## src/rtl/y86_fetch_queue_pkg.sv

```systemverilog
// y86_fetch_queue_pkg: shared constants for the Y86 fetch queue.
//   DEF_DATA_WID  default address/constant width
//   I_HALT..I_POPQ icode values, REG_NONE absent-register code
//   state_t       fetch FSM states
//   instr_len     instruction length in bytes from icode (invalid -> 1)
package y86_fetch_queue_pkg;
    localparam int DEF_DATA_WID = 32;
    localparam logic [3:0] I_HALT   = 4'h0;
    localparam logic [3:0] I_NOP    = 4'h1;
    localparam logic [3:0] I_RRMOVQ = 4'h2;
    localparam logic [3:0] I_IRMOVQ = 4'h3;
    localparam logic [3:0] I_RMMOVQ = 4'h4;
    localparam logic [3:0] I_MRMOVQ = 4'h5;
    localparam logic [3:0] I_OPQ    = 4'h6;
    localparam logic [3:0] I_JXX    = 4'h7;
    localparam logic [3:0] I_CALL   = 4'h8;
    localparam logic [3:0] I_RET    = 4'h9;
    localparam logic [3:0] I_PUSHQ  = 4'hA;
    localparam logic [3:0] I_POPQ   = 4'hB;
    localparam logic [3:0] REG_NONE = 4'hF;

    typedef enum logic [2:0] {S_IDLE, S_OPC, S_REG, S_VALC, S_PUSH, S_HALT} state_t;

    function automatic logic is_valid(input logic [3:0] ic);
        return ic <= I_POPQ;
    endfunction

    // jXX/call carry valC directly after the opcode byte (no register byte)
    function automatic logic valc_first(input logic [3:0] ic);
        return ic == I_JXX || ic == I_CALL;
    endfunction

    function automatic logic [3:0] instr_len(input logic [3:0] ic, input int vb);
        case (ic)
            I_HALT, I_NOP, I_RET:              return 4'd1;
            I_RRMOVQ, I_OPQ, I_PUSHQ, I_POPQ:  return 4'd2;
            I_JXX, I_CALL:                     return 4'(1 + vb);
            I_IRMOVQ, I_RMMOVQ, I_MRMOVQ:      return 4'(2 + vb);
            default:                           return 4'd1;
        endcase
    endfunction
endpackage

```

## src/rtl/y86_fetch_fifo.sv

```systemverilog
// y86_fetch_fifo: DEPTH x WID synchronous FIFO with flush.
//   flush        empties the FIFO (wins over push/pop)
//   push/wdata   write; accepted when not full, or when full with a pop
//   pop/rdata    rdata shows the head; pop ignored when empty
//   full/empty   occupancy flags
module y86_fetch_fifo #(
    parameter int DEPTH = 4,
    parameter int WID   = 8
) (
    input  logic           clk,
    input  logic           rst_n,
    input  logic           flush,
    input  logic           push,
    input  logic           pop,
    input  logic [WID-1:0] wdata,
    output logic [WID-1:0] rdata,
    output logic           full,
    output logic           empty
);
    localparam int AW = $clog2(DEPTH);

    logic [WID-1:0] mem [DEPTH];
    logic [AW:0]    wp, rp;
    logic           do_push, do_pop;

    // extra pointer bit tells full from empty when the indices match
    assign empty   = wp == rp;
    assign full    = (wp[AW] != rp[AW]) && (wp[AW-1:0] == rp[AW-1:0]);
    assign do_pop  = pop && !empty;
    assign do_push = push && (!full || do_pop);
    assign rdata   = mem[rp[AW-1:0]];

    always_ff @(posedge clk or negedge rst_n) begin
        if (!rst_n) begin
            wp <= '0;
            rp <= '0;
        end else if (flush) begin
            wp <= '0;
            rp <= '0;
        end else begin
            if (do_push) wp <= wp + 1'b1;
            if (do_pop)  rp <= rp + 1'b1;
        end
    end

    always_ff @(posedge clk) begin
        if (do_push && !flush) mem[wp[AW-1:0]] <= wdata;
    end
endmodule

```

## src/rtl/y86_fetch_queue.sv

```systemverilog
// y86_fetch_queue: byte-serial Y86 fetch unit feeding a decoded-instruction queue.
//   mem_req/mem_addr/mem_gnt   one-byte read request, held until granted
//   mem_rvalid/mem_rdata       in-order read data, one outstanding read max
//   redirect/redirect_pc       flush queue and restart fetch at redirect_pc
//   out_valid/out_ready        head handshake; out_* fields are 0 when empty
//   halted                     fetch stopped after a halt or invalid opcode
module y86_fetch_queue
    import y86_fetch_queue_pkg::*;
#(
    parameter int                  DATA_WID = DEF_DATA_WID,
    parameter int                  QDEPTH   = 4,
    parameter logic [DATA_WID-1:0] RESET_PC = '0
) (
    input  logic                clk,
    input  logic                rst_n,
    output logic                mem_req,
    output logic [DATA_WID-1:0] mem_addr,
    input  logic                mem_gnt,
    input  logic                mem_rvalid,
    input  logic [7:0]          mem_rdata,
    input  logic                redirect,
    input  logic [DATA_WID-1:0] redirect_pc,
    output logic                out_valid,
    input  logic                out_ready,
    output logic [3:0]          out_icode,
    output logic [3:0]          out_ifun,
    output logic [3:0]          out_rA,
    output logic [3:0]          out_rB,
    output logic [DATA_WID-1:0] out_valC,
    output logic [DATA_WID-1:0] out_valP,
    output logic [DATA_WID-1:0] out_pc,
    output logic                out_err,
    output logic                halted
);
    localparam int VALC_BYTES = DATA_WID / 8;
    localparam int EW         = 17 + 3 * DATA_WID;
    localparam int VW         = $clog2(DATA_WID);

    state_t              state, state_nxt;
    logic [DATA_WID-1:0] pc, valc, valp;
    logic [3:0]          icode, ifun, ra, rb, len, len_b0, k, idx;
    logic [VW-1:0]       vbase;
    logic                outs, stale, byte_ok, push, pop, full, empty, stop;
    logic [EW-1:0]       head;

    // a byte returning for a read issued before a redirect is stale
    assign byte_ok   = mem_rvalid && !stale;
    assign mem_req   = (state == S_OPC || state == S_REG || state == S_VALC) && !outs;
    assign mem_addr  = pc + DATA_WID'(k);
    assign valp      = pc + DATA_WID'(len);
    assign len_b0    = instr_len(mem_rdata[7:4], VALC_BYTES);
    assign stop      = icode == I_HALT || !is_valid(icode);
    assign out_valid = !empty;
    assign pop       = out_valid && out_ready && !redirect;
    assign push      = state == S_PUSH && (!full || pop) && !redirect;
    assign halted    = state == S_HALT;
    assign idx       = k - (valc_first(icode) ? 4'd1 : 4'd2);
    assign vbase     = VW'({idx, 3'b000});

    y86_fetch_fifo #(.DEPTH(QDEPTH), .WID(EW)) u_fifo (
        .clk   (clk),
        .rst_n (rst_n),
        .flush (redirect),
        .push  (push),
        .pop   (pop),
        .wdata ({!is_valid(icode), icode, ifun, ra, rb, valc, valp, pc}),
        .rdata (head),
        .full  (full),
        .empty (empty)
    );

    assign {out_err, out_icode, out_ifun, out_rA, out_rB, out_valC, out_valP, out_pc} =
        out_valid ? head : '0;

    always_ff @(posedge clk or negedge rst_n) begin
        if (!rst_n) state <= S_IDLE;
        else        state <= state_nxt;
    end

    always_comb begin
        state_nxt = state;
        case (state)
            S_IDLE: state_nxt = full ? S_IDLE : S_OPC;
            S_OPC:  if (byte_ok) state_nxt = len_b0 == 4'd1 ? S_PUSH :
                                             valc_first(mem_rdata[7:4]) ? S_VALC : S_REG;
            S_REG:  if (byte_ok) state_nxt = len == 4'd2 ? S_PUSH : S_VALC;
            S_VALC: if (byte_ok && k == len - 4'd1) state_nxt = S_PUSH;
            S_PUSH: if (push) state_nxt = stop ? S_HALT : S_IDLE;
            default: state_nxt = state;
        endcase
        if (redirect) state_nxt = S_IDLE;
    end

    always_ff @(posedge clk or negedge rst_n) begin
        if (!rst_n) begin
            pc    <= RESET_PC;
            k     <= '0;
            len   <= '0;
            icode <= '0;
            ifun  <= '0;
            ra    <= REG_NONE;
            rb    <= REG_NONE;
            valc  <= '0;
            outs  <= 1'b0;
            stale <= 1'b0;
        end else begin
            outs  <= (outs && !mem_rvalid) || (mem_req && mem_gnt);
            // on redirect, whatever read is still in flight becomes stale
            stale <= redirect ? (outs && !mem_rvalid) || (mem_req && mem_gnt)
                              : stale && !mem_rvalid;
            if (redirect) begin
                pc <= redirect_pc;
                k  <= '0;
            end else begin
                if (state == S_IDLE) k <= '0;
                if (push) pc <= valp;
                if (byte_ok) begin
                    k <= k + 4'd1;
                    case (state)
                        S_OPC: begin
                            {icode, ifun} <= mem_rdata;
                            ra            <= REG_NONE;
                            rb            <= REG_NONE;
                            valc          <= '0;
                            len           <= len_b0;
                        end
                        S_REG:   {ra, rb} <= mem_rdata;
                        S_VALC:  valc[vbase +: 8] <= mem_rdata;
                        default: ;
                    endcase
                end
            end
        end
    end
endmodule

```

## config.mk

```make
export PLATFORM = ihp-sg13g2
export DESIGN_NAME = y86_fetch_queue
export DESIGN_NICKNAME = d
export VERILOG_FILES = /design/src/rtl/y86_fetch_queue_pkg.sv /design/src/rtl/y86_fetch_fifo.sv /design/src/rtl/y86_fetch_queue.sv
export SDC_FILE = /design/constraint.sdc
export NUM_CORES = 1
export LEC_CHECK = 0
export BUFFER_PORTS_ARGS = -buffer_cell sg13g2_buf_2
export CAP_MARGIN = 5
export CORE_UTILIZATION = 45
export CTS_BUF_LIST = sg13g2_buf_8
export CTS_CLUSTER_DIAMETER = 120
export DETAILED_ROUTE_END_ITERATION = 6
export PLACE_DENSITY = 0.65
export SLEW_MARGIN = 20
export SYNTH_ARGS = -nofsm -noshare
export SYNTH_HDL_FRONTEND = slang
export SYNTH_SLANG_ARGS = --single-unit
```

## constraint.sdc

```tcl
create_clock -name clk -period 1.5 [get_ports clk]
set_input_delay 0.3 -clock clk [delete_from_list [all_inputs] [get_ports clk]]
set_output_delay 0.3 -clock clk [all_outputs]
set_load 0.05 [all_outputs]
```

==> reports/results.tsv, run 1 <==
stage	metric	value	unit
clock_tree	Max clock buf depth	3	
clock_tree	total CTS buffers	86	
sta	hold_ws	0.08703	ns
logic_synthesis	sequential fraction of the synthesis area	0.5430	
logic_synthesis	synthesized area	0.04962	mm²
critical_path	Required @ worst endpoint	1.20	ns
routing	DR WL/cell	31.51	µm
critical_path	crit end category	output port	
logic_synthesis	Netlist cell types	38	
sta	max-fanout violation count	1	
power	P_leak	3387	nW
die	Chip Height	367.1	µm
sta	Final Critical Period	1.993	ns
die	Starting Density	0.4549	
power	P_sw	9.683	mW
clock_tree	Hold Buf Count CTS	0	
place	Buffers on Ports	193	
routing	Detailed Routing Iterations Pass 1	5	
routing	Vias/cell	5.830	
logic_synthesis	primary flip-flop cell chosen by synthesis mapping	dfrbpq_1	
layout	area delta synth->final	27.81	%
place	placer congestion estimate	0.5457	
critical_path	Worst setup SP type	register	
routing	DRC	0	
run	max_cap viols	0	
logic_synthesis	Synth Register Bits	550	
sta	Final Hold Fails	0	
power	Total Power	43.66	mW
layout	Nets	3334	
clock_tree	# H-tree levels	4	
grt	initial antenna violation count	0	
layout	commonest non-fill, non-tap cells in the layout	dfrbpq_1 (534), tiehi (452), buf_8 (309)	
sta	Setup WS post-layout	-0.4929	ns
routing	detailed router's first-iteration violation count	790	
power	switching share of power	0.2218	
sta	Fmax achieved	501.8	MHz
clock_tree	CTS sink count	550	
layout	diode count	0	
hold_path	Hold WC Path Type	input pin to register	
routing	Routed Antenna Nets	0	
power	Power Dens Cells	688.4	mW/mm²
layout	footprint of the multi-input gates	0.01928	mm²
die	full die area	0.1347	mm²
critical_path	CP arrival	1.69	ns
clock_tree	Clock Tree Root	buf_8	
grt	GRT overflow	0	
logic_synthesis	Avg Cell Area, Syn	21.44	µm²
layout	commonest non-fill, non-tap cell in the layout	dfrbpq_1	
layout	FILL cells	5382	
routing	DR WL Metal3	49.31	mm
critical_path	crit path max fanout	8	
sta	Max-slew headroom	0.8665	
sta	fin crit share	1.329	
die	number of I/O pins	194	
grt	largest net degree at the start of global routing	17	
die	n_taps	0	
layout	Reg area	0.02697	mm²
die	Rows	87	
power	sequential power share	0.540	
power	Clock Power Share	0.195	
clock_tree	Clk pin slew, worst setup/hold paths	0.04	ns
power	peak supply drop	12670	µV
routing	Top Metal Used	Metal5	
sta	Max Clock Skew	0.01705	ns
logic_synthesis	Ys Warns	1	
routing	DR vias	19230	
clock_tree	Worst-Skew Late Latency	0.39	ns
place	placed cell count	3118	
sta	fin. max-slew vios	0	
sta	RSZ-0062 raised after global routing	true	
status	status	complete, but fails checks	
layout	fraction of layout cells with a size suffix above 1	0.2077	
grt	vias in the first global route	20520	
clock_tree	CTS tree	done	
place	hpwl dp	80.03	mm
power	Pint	33.97	mW
layout	Non-Filler Instances	3298	
sta	setup TNS	-40.84	ns
die	Core Region	0.1091	mm²
critical_path	Setup Crit Path Kind	register to output port	
status	failing checks	max-fanout violations, negative setup slack	
grt	first-pass GRT wire length	153.7	mm
sta	Worst Tran Pin Value	0.3347	ns
routing	Metal2 wire length	52.55	mm
logic_synthesis	cells after synthesis	2315	
layout	Final Core Density	0.5815	
die	die width	367.1	µm
routing	wire length on Metal4	2.039	mm
routing	Routed WL	103.9	mm
power	Comb pwr share	0.265	
grt	GRT Total Usage	0.09910	
sta	Final setup viols	231	
-- worst paths after layout --
path	cells past startpoint	start	to	slack [ns]
max	11	pc[1]	mem_addr[9]	-0.49
min	3	redirect_pc[0]	pc[0]	0.09
max reg2reg	13	pc[1]	u_fifo.mem[1][62]	-0.13
min reg2reg	2	u_fifo.mem[2][52]	u_fifo.mem[2][52]	0.28
max in group asynchronous	4	rst_n	u_fifo.rp[0]	0.62
min in group asynchronous	1	rst_n	pc[1]	0.23
-- metal layers --
layer,track usage,vias up
Metal1,-,10010
Metal2,0.2242,8942
Metal3,0.1725,272
Metal4,0.003845,4
Metal5,0,-
-- sequential cells by signal, summed over array words and instances (netlist names) --
register    flops
icode           4
ifun            4
k               4
len             3
outs            1
pc             32
ra              4
rb              4
stale           1
state           3
u_fifo.mem    452
u_fifo.rp       3
u_fifo.wp       3
valc           32
-- synth_stat cells (34+ instances only) --
master / number / area, µm²
buf_2: 43 / 390.1
nor2_1: 45 / 326.6
buf_8: 45 / 1061
xor2_1: 48 / 696.7
buf_1: 125 / 907.2
mux2_1: 256 / 4645
inv_1: 40 / 217.7
mux4_1: 113 / 4306
buf_4: 65 / 943.5
and2_1: 127 / 1152
o21ai_1: 285 / 2586
dfrbpq_1: 550 / 26940
nand3_1: 34 / 308.4
nand2_1: 312 / 2264
xnor2_1: 63 / 914.5
-- cell type report --
type                       count  area share
tie                          452     0.05172
clock buffer                  97     0.03607
timing repair buffer         716      0.1792
multi-input combinational   1441      0.3040
inverter                      41    0.003576
clock inverter                 1   0.0001144
sequential                   550      0.4253
-- kinds of logic (layout without fill, tap and decap cells) --
group / Yosys count / count (layout) / share of synthesized area
buffers and inverters: 323 / 855 / 0.07474
AND/OR/NAND/NOR: 633 / 633 / 0.1078
other: 1 / 452 / 0.0001463
XOR/XNOR: 111 / 111 / 0.03247
multiplexers: 369 / 369 / 0.1804
AO/OA/AOI/OAI: 328 / 328 / 0.06148
flip-flops: 550 / 550 / 0.5430
-- repair_timing --
item,CTS,global route
resized for setup,412,124
setup buffers,42,87
setup endpoints to repair,243,551
pin swaps,81,53
-- worst max-delay path, cell delays in order, from the launching register on --
cell      delay (ns)
dfrbpq_2        0.20
buf_1           0.09
nor2_2          0.04
nor3_2          0.11
o21ai_1         0.11
and2_2          0.15
buf_8           0.11
buf_8           0.08
buf_1           0.07
nor3_2          0.08
xor2_1          0.16
buf_8           0.12
-- power groups by stage --
| stage | logic (mW) | clock network [mW] | registers (mW) |
|---|---|---|---|
| finish | 11.6 | 8.52 | 23.6 |
| global placement | 8.91 | 0 | 23.7 |
| floorplan | 6.74 | 0 | 23.3 |
| CTS | 11.4 | 8.59 | 23.6 |
| global route | 12.3 | 9.12 | 23.7 |
| detailed placement | 9.04 | 0 | 23.8 |
-- through the flow --
step / instance area, µm² / setup WS, ns
final: 63420 / -0.4929
after CTS: 62070 / -0.4878
after detailed placement: 56390 / -0.2896
after global routing: 63420 / -0.6346
after floorplan: 53100 / -0.2376
after global placement: 56370 / -0.09592
(Power assumes the default switching activity.)
==> inputs of run 2 (changes only) <==
--- a/config.mk
+++ b/config.mk
@@ -5,6 +5,7 @@
 export SDC_FILE = /design/constraint.sdc
 export NUM_CORES = 1
 export LEC_CHECK = 0
+export ABC_AREA = 1
 export BUFFER_PORTS_ARGS = -buffer_cell sg13g2_buf_2
 export CAP_MARGIN = 5
 export CORE_UTILIZATION = 45
==> reports/results.tsv, run 2 <==
stage	metric	value	unit
status	status	complete, but fails checks	
status	failing checks	max-fanout violations, negative setup slack	
layout	commonest non-fill, non-tap cell in the layout	dfrbpq_1	
grt	GRT Total Usage	0.1094	
logic_synthesis	synthesized area	0.05057	mm²
grt	GRT overflow	0	
clock_tree	# H-tree levels	4	
grt	vias in the first global route	24970	
logic_synthesis	Synth area leader	dfrbpq_1	
hold_path	Hold WC Path Type	input pin to register	
place	hpwl dp	89.43	mm
grt	initial antenna violation count	0	
layout	Final Core Density	0.6655	
sta	Final Critical Period	2.039	ns
layout	Non-Filler Instances	4501	
critical_path	Worst setup SP type	register	
layout	Nets	4535	
layout	FILL cells	5113	
power	Power Dens Cells	817.6	mW/mm²
grt	first-pass GRT wire length	175.7	mm
die	Starting Density	0.4544	
clock_tree	Clock Tree Root	buf_8	
layout	fraction of layout cells with a size suffix above 1	0.2984	
sta	Max-slew headroom	0.8497	
clock_tree	total CTS buffers	87	
layout	footprint of the multi-input gates	0.02056	mm²
logic_synthesis	Avg Cell Area, Syn	15.35	µm²
run	max_cap viols	0	
logic_synthesis	Ys Warns	1	
sta	max-fanout violation count	1	
routing	Routed Antenna Nets	0	
logic_synthesis	cells taking the most area after synthesis	dfrbpq_1 (53%), o21ai_1 (8.8%), a21oi_1 (8.2%)	
die	die width	370.2	µm
layout	area delta synth->final	46.46	%
critical_path	crit path max fanout	6	
logic_synthesis	primary flip-flop cell chosen by synthesis mapping	dfrbpq_1	
logic_synthesis	sequential fraction of the synthesis area	0.5328	
sta	Setup WS post-layout	-0.5394	ns
critical_path	Required @ worst endpoint	1.20	ns
layout	max reg flops	452	
place	placed cell count	4273	
logic_synthesis	cells after synthesis	3294	
clock_tree	CTS sink count	550	
power	P_leak	3102	nW
die	Chip Height	370.2	µm
routing	Vias/cell	5.600	
logic_synthesis	area share of the largest cell type after synthesis	0.5328	
clock_tree	Max clock buf depth	3	
sta	Final Hold Fails	0	
logic_synthesis	Netlist cell types	33	
critical_path	CP arrival	1.74	ns
layout	commonest non-fill, non-tap cells in the layout	dfrbpq_1 (543), o21ai_1 (488), tiehi (452)	
logic_synthesis	Synth Register Bits	550	
sta	Final setup viols	547	
place	placer congestion estimate	0.5063	
routing	DRC	0	
sta	Worst Tran Pin Value	0.3770	ns
grt	largest net degree at the start of global routing	17	
die	full die area	0.1371	mm²
sta	fin crit share	1.360	
power	peak supply drop	22240	µV
routing	detailed router's first-iteration violation count	1559	
sta	fin. max-slew vios	0	
sta	RSZ-0062 raised after global routing	true	
routing	DR vias	25200	
clock_tree	Clk pin slew, worst setup/hold paths	0.03	ns
die	number of I/O pins	194	
sta	Fmax achieved	490.3	MHz
routing	Detailed Routing Iterations Pass 1	7	
sta	Max Clock Skew	0.02219	ns
die	Core Region	0.1113	mm²
routing	Routed WL	121.2	mm
logic_synthesis	Commonest cells post-synth	dfrbpq_1 (550), o21ai_1 (488), nand2_1 (486)	
routing	DR WL/cell	26.93	µm
place	Buffers on Ports	193	
critical_path	crit end category	output port	
layout	diode count	0	
logic_synthesis	count leader, synth	dfrbpq_1	
clock_tree	Worst-Skew Late Latency	0.39	ns
layout	Reg area	0.02696	mm²
die	n_taps	0	
clock_tree	Hold Buf Count CTS	0	
die	Rows	88	
critical_path	Setup Crit Path Kind	register to output port	
clock_tree	CTS tree	done	
sta	setup TNS	-70.43	ns
run 2: cell types whose count changed after synthesis, moves of 174 or more:
cell,delta
a21oi_1,+446
nor2_1,+328
inv_1,+315
mux2_1,-226
o21ai_1,+203
nand2_1,+174
run 2: cell type report:
class | instances | area share
clock buffers | 97 | 0.03089
clock inverters | 4 | 0.0004899
inverters | 367 | 0.02832
multi-input cells | 2091 | 0.2775
flip-flops and latches | 550 | 0.3639
tie cells | 452 | 0.04429
repair buffers | 940 | 0.2545
run 2: path summary, 6_finish.rpt:
kind / to / from / cells past startpoint / slack [ns]
max: mem_addr[18] / pc[1] / 12 / -0.54
min: pc[19] / redirect_pc[19] / 3 / 0.12
min reg2reg: u_fifo.mem[0][42] / u_fifo.mem[0][42] / 2 / 0.29
max reg2reg: u_fifo.mem[1][8] / u_fifo.rp[0] / 18 / -0.18
max in group asynchronous: pc[22] / rst_n / 4 / 0.83
min in group asynchronous: ifun[2] / rst_n / 1 / 0.19
run 2: where the power goes:
group	switching [mW]	internal (mW)
logic	12.4	12.6
clock network	3.87	4.77
registers	1.60	25.2
run 2: worst max-delay path: stages, from the launching register on:
cell	delay [ns]
dfrbpq_2	0.20
xor2_1	0.13
nand2_1	0.08
o21ai_1	0.07
o21ai_1	0.11
nand2_2	0.06
nand2_2	0.13
inv_4	0.07
nand2_2	0.09
nor2b_2	0.09
buf_2	0.10
xnor2_1	0.11
buf_8	0.12
run 2: metal layers:
layer / track usage / up-vias / wire length [µm]
Metal3: 0.1825 / 687 / 53650
Metal2: 0.2597 / 11390 / 62300
Metal5: 0 / - / 77
Metal4: 0.002269 / 12 / 5203
Metal1: - / 13120 / -
run 2: logic make-up after synthesis:
group / Yosys count / synth area share
and+or+nand+nor: 1013 / 0.1532
AOI/OAI and AO/OA: 989 / 0.1794
buffers and inverters: 652 / 0.1067
DFF: 550 / 0.5328
xor gates and xnor gates: 59 / 0.01693
muxes: 30 / 0.01076
other: 1 / 0.0001435
run 2: timing repair:
| action | 4_1_cts | 5_1_grt |
|---|---|---|
| gates resized for setup | 759 | 624 |
| pin swaps | 165 | 104 |
| setup buffers | 80 | 77 |
| setup endpoints to repair | 362 | 643 |
run 2: per-stage QoR:
step                hold slack (ns)  cell area (µm²)  total power, mW  setup slack [ns]
finish                       0.1219            74070            60.56           -0.5394
global route                0.02632            74070            63.13           -0.7567
global placement             0.2767            59910            42.79           -0.1312
CTS                         0.06595            68650            58.44           -0.5376
floorplan                    0.2672            53910            36.77           -0.1548
detailed placement           0.2811            59930            43.08           -0.2296
==> inputs of run 3 (changes only) <==
--- a/config.mk
+++ b/config.mk
@@ -12,7 +12,7 @@
 export CTS_BUF_LIST = sg13g2_buf_8
 export CTS_CLUSTER_DIAMETER = 120
 export DETAILED_ROUTE_END_ITERATION = 6
-export PLACE_DENSITY = 0.65
+export PLACE_DENSITY = 0.72
 export SLEW_MARGIN = 20
 export SYNTH_ARGS = -nofsm -noshare
 export SYNTH_HDL_FRONTEND = slang
==> reports/results.tsv, run 3 (synthesis results as in run 2) <==
stage	metric	value	unit
clock_tree	total CTS buffers	86	
die	Chip Height	370.2	µm
clock_tree	CTS tree	done	
sta	fin. max-slew vios	0	
power	sequential power share	0.431	
power	Comb pwr share	0.431	
routing	Routed Antenna Nets	0	
layout	Final Core Density	0.7055	
critical_path	Setup Crit Path Kind	register to output port	
place	DP Worst Slack	-0.3267	ns
critical_path	crit path max fanout	6	
routing	DRC	0	
place	Buffers on Ports	193	
sta	Setup WS post-layout	-0.6172	ns
routing	DR WL/cell	30.04	µm
sta	Max-slew headroom	0.8335	
critical_path	CP peak stage delay	0.20	ns
power	Power Dens Cells	797.3	mW/mm²
critical_path	Worst setup SP type	register	
clock_tree	Clock Tree Root	buf_8	
layout	commonest non-fill, non-tap cell in the layout	dfrbpq_1	
sta	setup TNS	-110.35	ns
routing	Detailed Routing Iterations Pass 1	5	
power	peak supply drop	13740	µV
layout	fraction of layout cells with a size suffix above 1	0.3682	
critical_path	CP arrival	1.82	ns
clock_tree	Clk pin slew, worst setup/hold paths	0.04	ns
power	Pint	43.48	mW
sta	Final Critical Period	2.117	ns
die	Rows	88	
layout	commonest non-fill, non-tap cells in the layout	dfrbpq_1 (538), o21ai_1 (488), tiehi (452)	
sta	Final Hold Fails	0	
place	placer congestion estimate	0.5080	
critical_path	slowest CP cell	dfrbpq_2	
sta	hold_ws	0.1178	ns
sta	RSZ-0062 raised after global routing	true	
place	hpwl dp	88.93	mm
sta	Max Clock Skew	0.01274	ns
die	full die area	0.1371	mm²
die	Starting Density	0.4544	
sta	fin crit share	1.411	
grt	GRT overflow	0	
layout	Nets	4601	
clock_tree	CTS sink count	550	
sta	Final setup viols	625	
grt	first-pass GRT wire length	177.6	mm
critical_path	crit end category	output port	
layout	diode count	0	
power	P_leak	3042	nW
grt	largest net degree at the start of global routing	17	
power	Clock Power Share	0.138	
clock_tree	Max clock buf depth	3	
run	max_cap viols	0	
sta	Worst Tran Pin Value	0.4176	ns
status	status	complete, but fails checks	
grt	GRT Total Usage	0.1101	
critical_path	CP cell instances	xor2_1, buf_1, nand2_2, o21ai_1, o21ai_1, nand2_2, nand2_2, inv_4, nand3_1, buf_1, xnor2_1, buf_4	
critical_path	Required @ worst endpoint	1.20	ns
routing	Routed WL	137.1	mm
routing	DR vias	27180	
die	number of I/O pins	194	
critical_path	most frequent CP cell	nand2_2	
clock_tree	Worst-Skew Late Latency	0.38	ns
sta	Fmax achieved	472.3	MHz
hold_path	Hold WC Path Type	input pin to register	
layout	area delta synth->final	55.24	%
die	n_taps	0	
critical_path	FF-to-FF path depth	18	
die	Core Region	0.1113	mm²
clock_tree	# H-tree levels	4	
clock_tree	Hold Buf Count CTS	0	
routing	Vias/cell	5.954	
sta	max-fanout violation count	1	
critical_path	CP bufs+invs	4	
grt	initial antenna violation count	0	
die	die width	370.2	µm
power	P_sw	19.12	mW
critical_path	Crit path depth	12	
grt	vias in the first global route	25280	
hold_path	hold path depth	3	
power	switching share of power	0.3054	
routing	detailed router's first-iteration violation count	2243	
status	failing checks	max-fanout violations, negative setup slack	
critical_path	crit-path leading delay family	buffers and inverters	
layout	max reg flops	452	
[run 3: final cells by class]
class,count,area (µm²)
Fill cell,4318,32780
Sequential cell,550,26970
Timing Repair Buffer,1007,22080
Multi-Input combinational cell,2091,21730
Tie cell,452,3280
Clock buffer,97,2288
Inverter,367,2152
Clock inverter,1,7.258
[run 3: worst reg2reg max path: stages (launching register included)]
cell      delay (ns)
dfrbpq_2        0.21
buf_1           0.08
xnor2_1         0.10
nand2_2         0.05
buf_2           0.08
nor2_2          0.04
nand2_2         0.04
nand2_2         0.05
nor2_2          0.07
nand2_2         0.07
buf_1           0.08
nor3_2          0.14
buf_8           0.13
buf_8           0.08
buf_16          0.07
buf_1           0.07
buf_1           0.11
nand2_1         0.10
o21ai_1         0.10
[run 3: path summary, 6_finish.rpt]
path | start | end | slack, ns
hold reg to reg | u_fifo.mem[0][54] | u_fifo.mem[0][54] | 0.29
hold / removal | mem_gnt | outs | 0.12
setup reg to reg | u_fifo.rp[0] | u_fifo.mem[1][31] | -0.32
setup / recovery | k[1] | mem_addr[20] | -0.62
min in group asynchronous | rst_n | pc[0] | 0.26
max in group asynchronous | rst_n | pc[28] | 0.80
[run 3: power groups by stage]
| stage | logic (mW) | clock network [mW] | registers [mW] |
|---|---|---|---|
| floorplan | 10.6 | 0 | 26.2 |
| global placement | 16.1 | 0 | 26.7 |
| detailed placement | 16.4 | 0 | 26.8 |
| CTS | 23.0 | 8.57 | 26.6 |
| global route | 28.6 | 9.13 | 27.2 |
| finish | 27.0 | 8.63 | 27.0 |
[run 3: layer usage]
| metal | GRT usage | vias to the layer above | routed length (µm) |
|---|---|---|---|
| Metal2 | 0.2619 | 12540 | 70490 |
| Metal5 | 0 | - | 148 |
| Metal1 | - | 13230 | - |
| Metal3 | 0.1792 | 1377 | 55780 |
| Metal4 | 0.007267 | 35 | 10710 |
[run 3: what timing repair did]
| action | 4_1_cts | 5_1_grt |
|---|---|---|
| gates resized for setup | 799 | 1094 |
| cloned | 0 | 0 |
| hold endpoints to repair | 0 | 0 |
| endpoints found under the setup margin | 429 | 622 |
| setup buffers | 71 | 146 |
| pin swaps | 233 | 189 |
[run 3: per-stage QoR]
step | cells | total power, mW | instance area (µm²)
floorplan | 3745 | 36.77 | 53910
finish | 4565 | 62.60 | 78510
global route | 4565 | 64.94 | 78510
global placement | 4279 | 42.80 | 59700
detailed placement | 4282 | 43.18 | 59720
CTS | 4447 | 58.15 | 68450
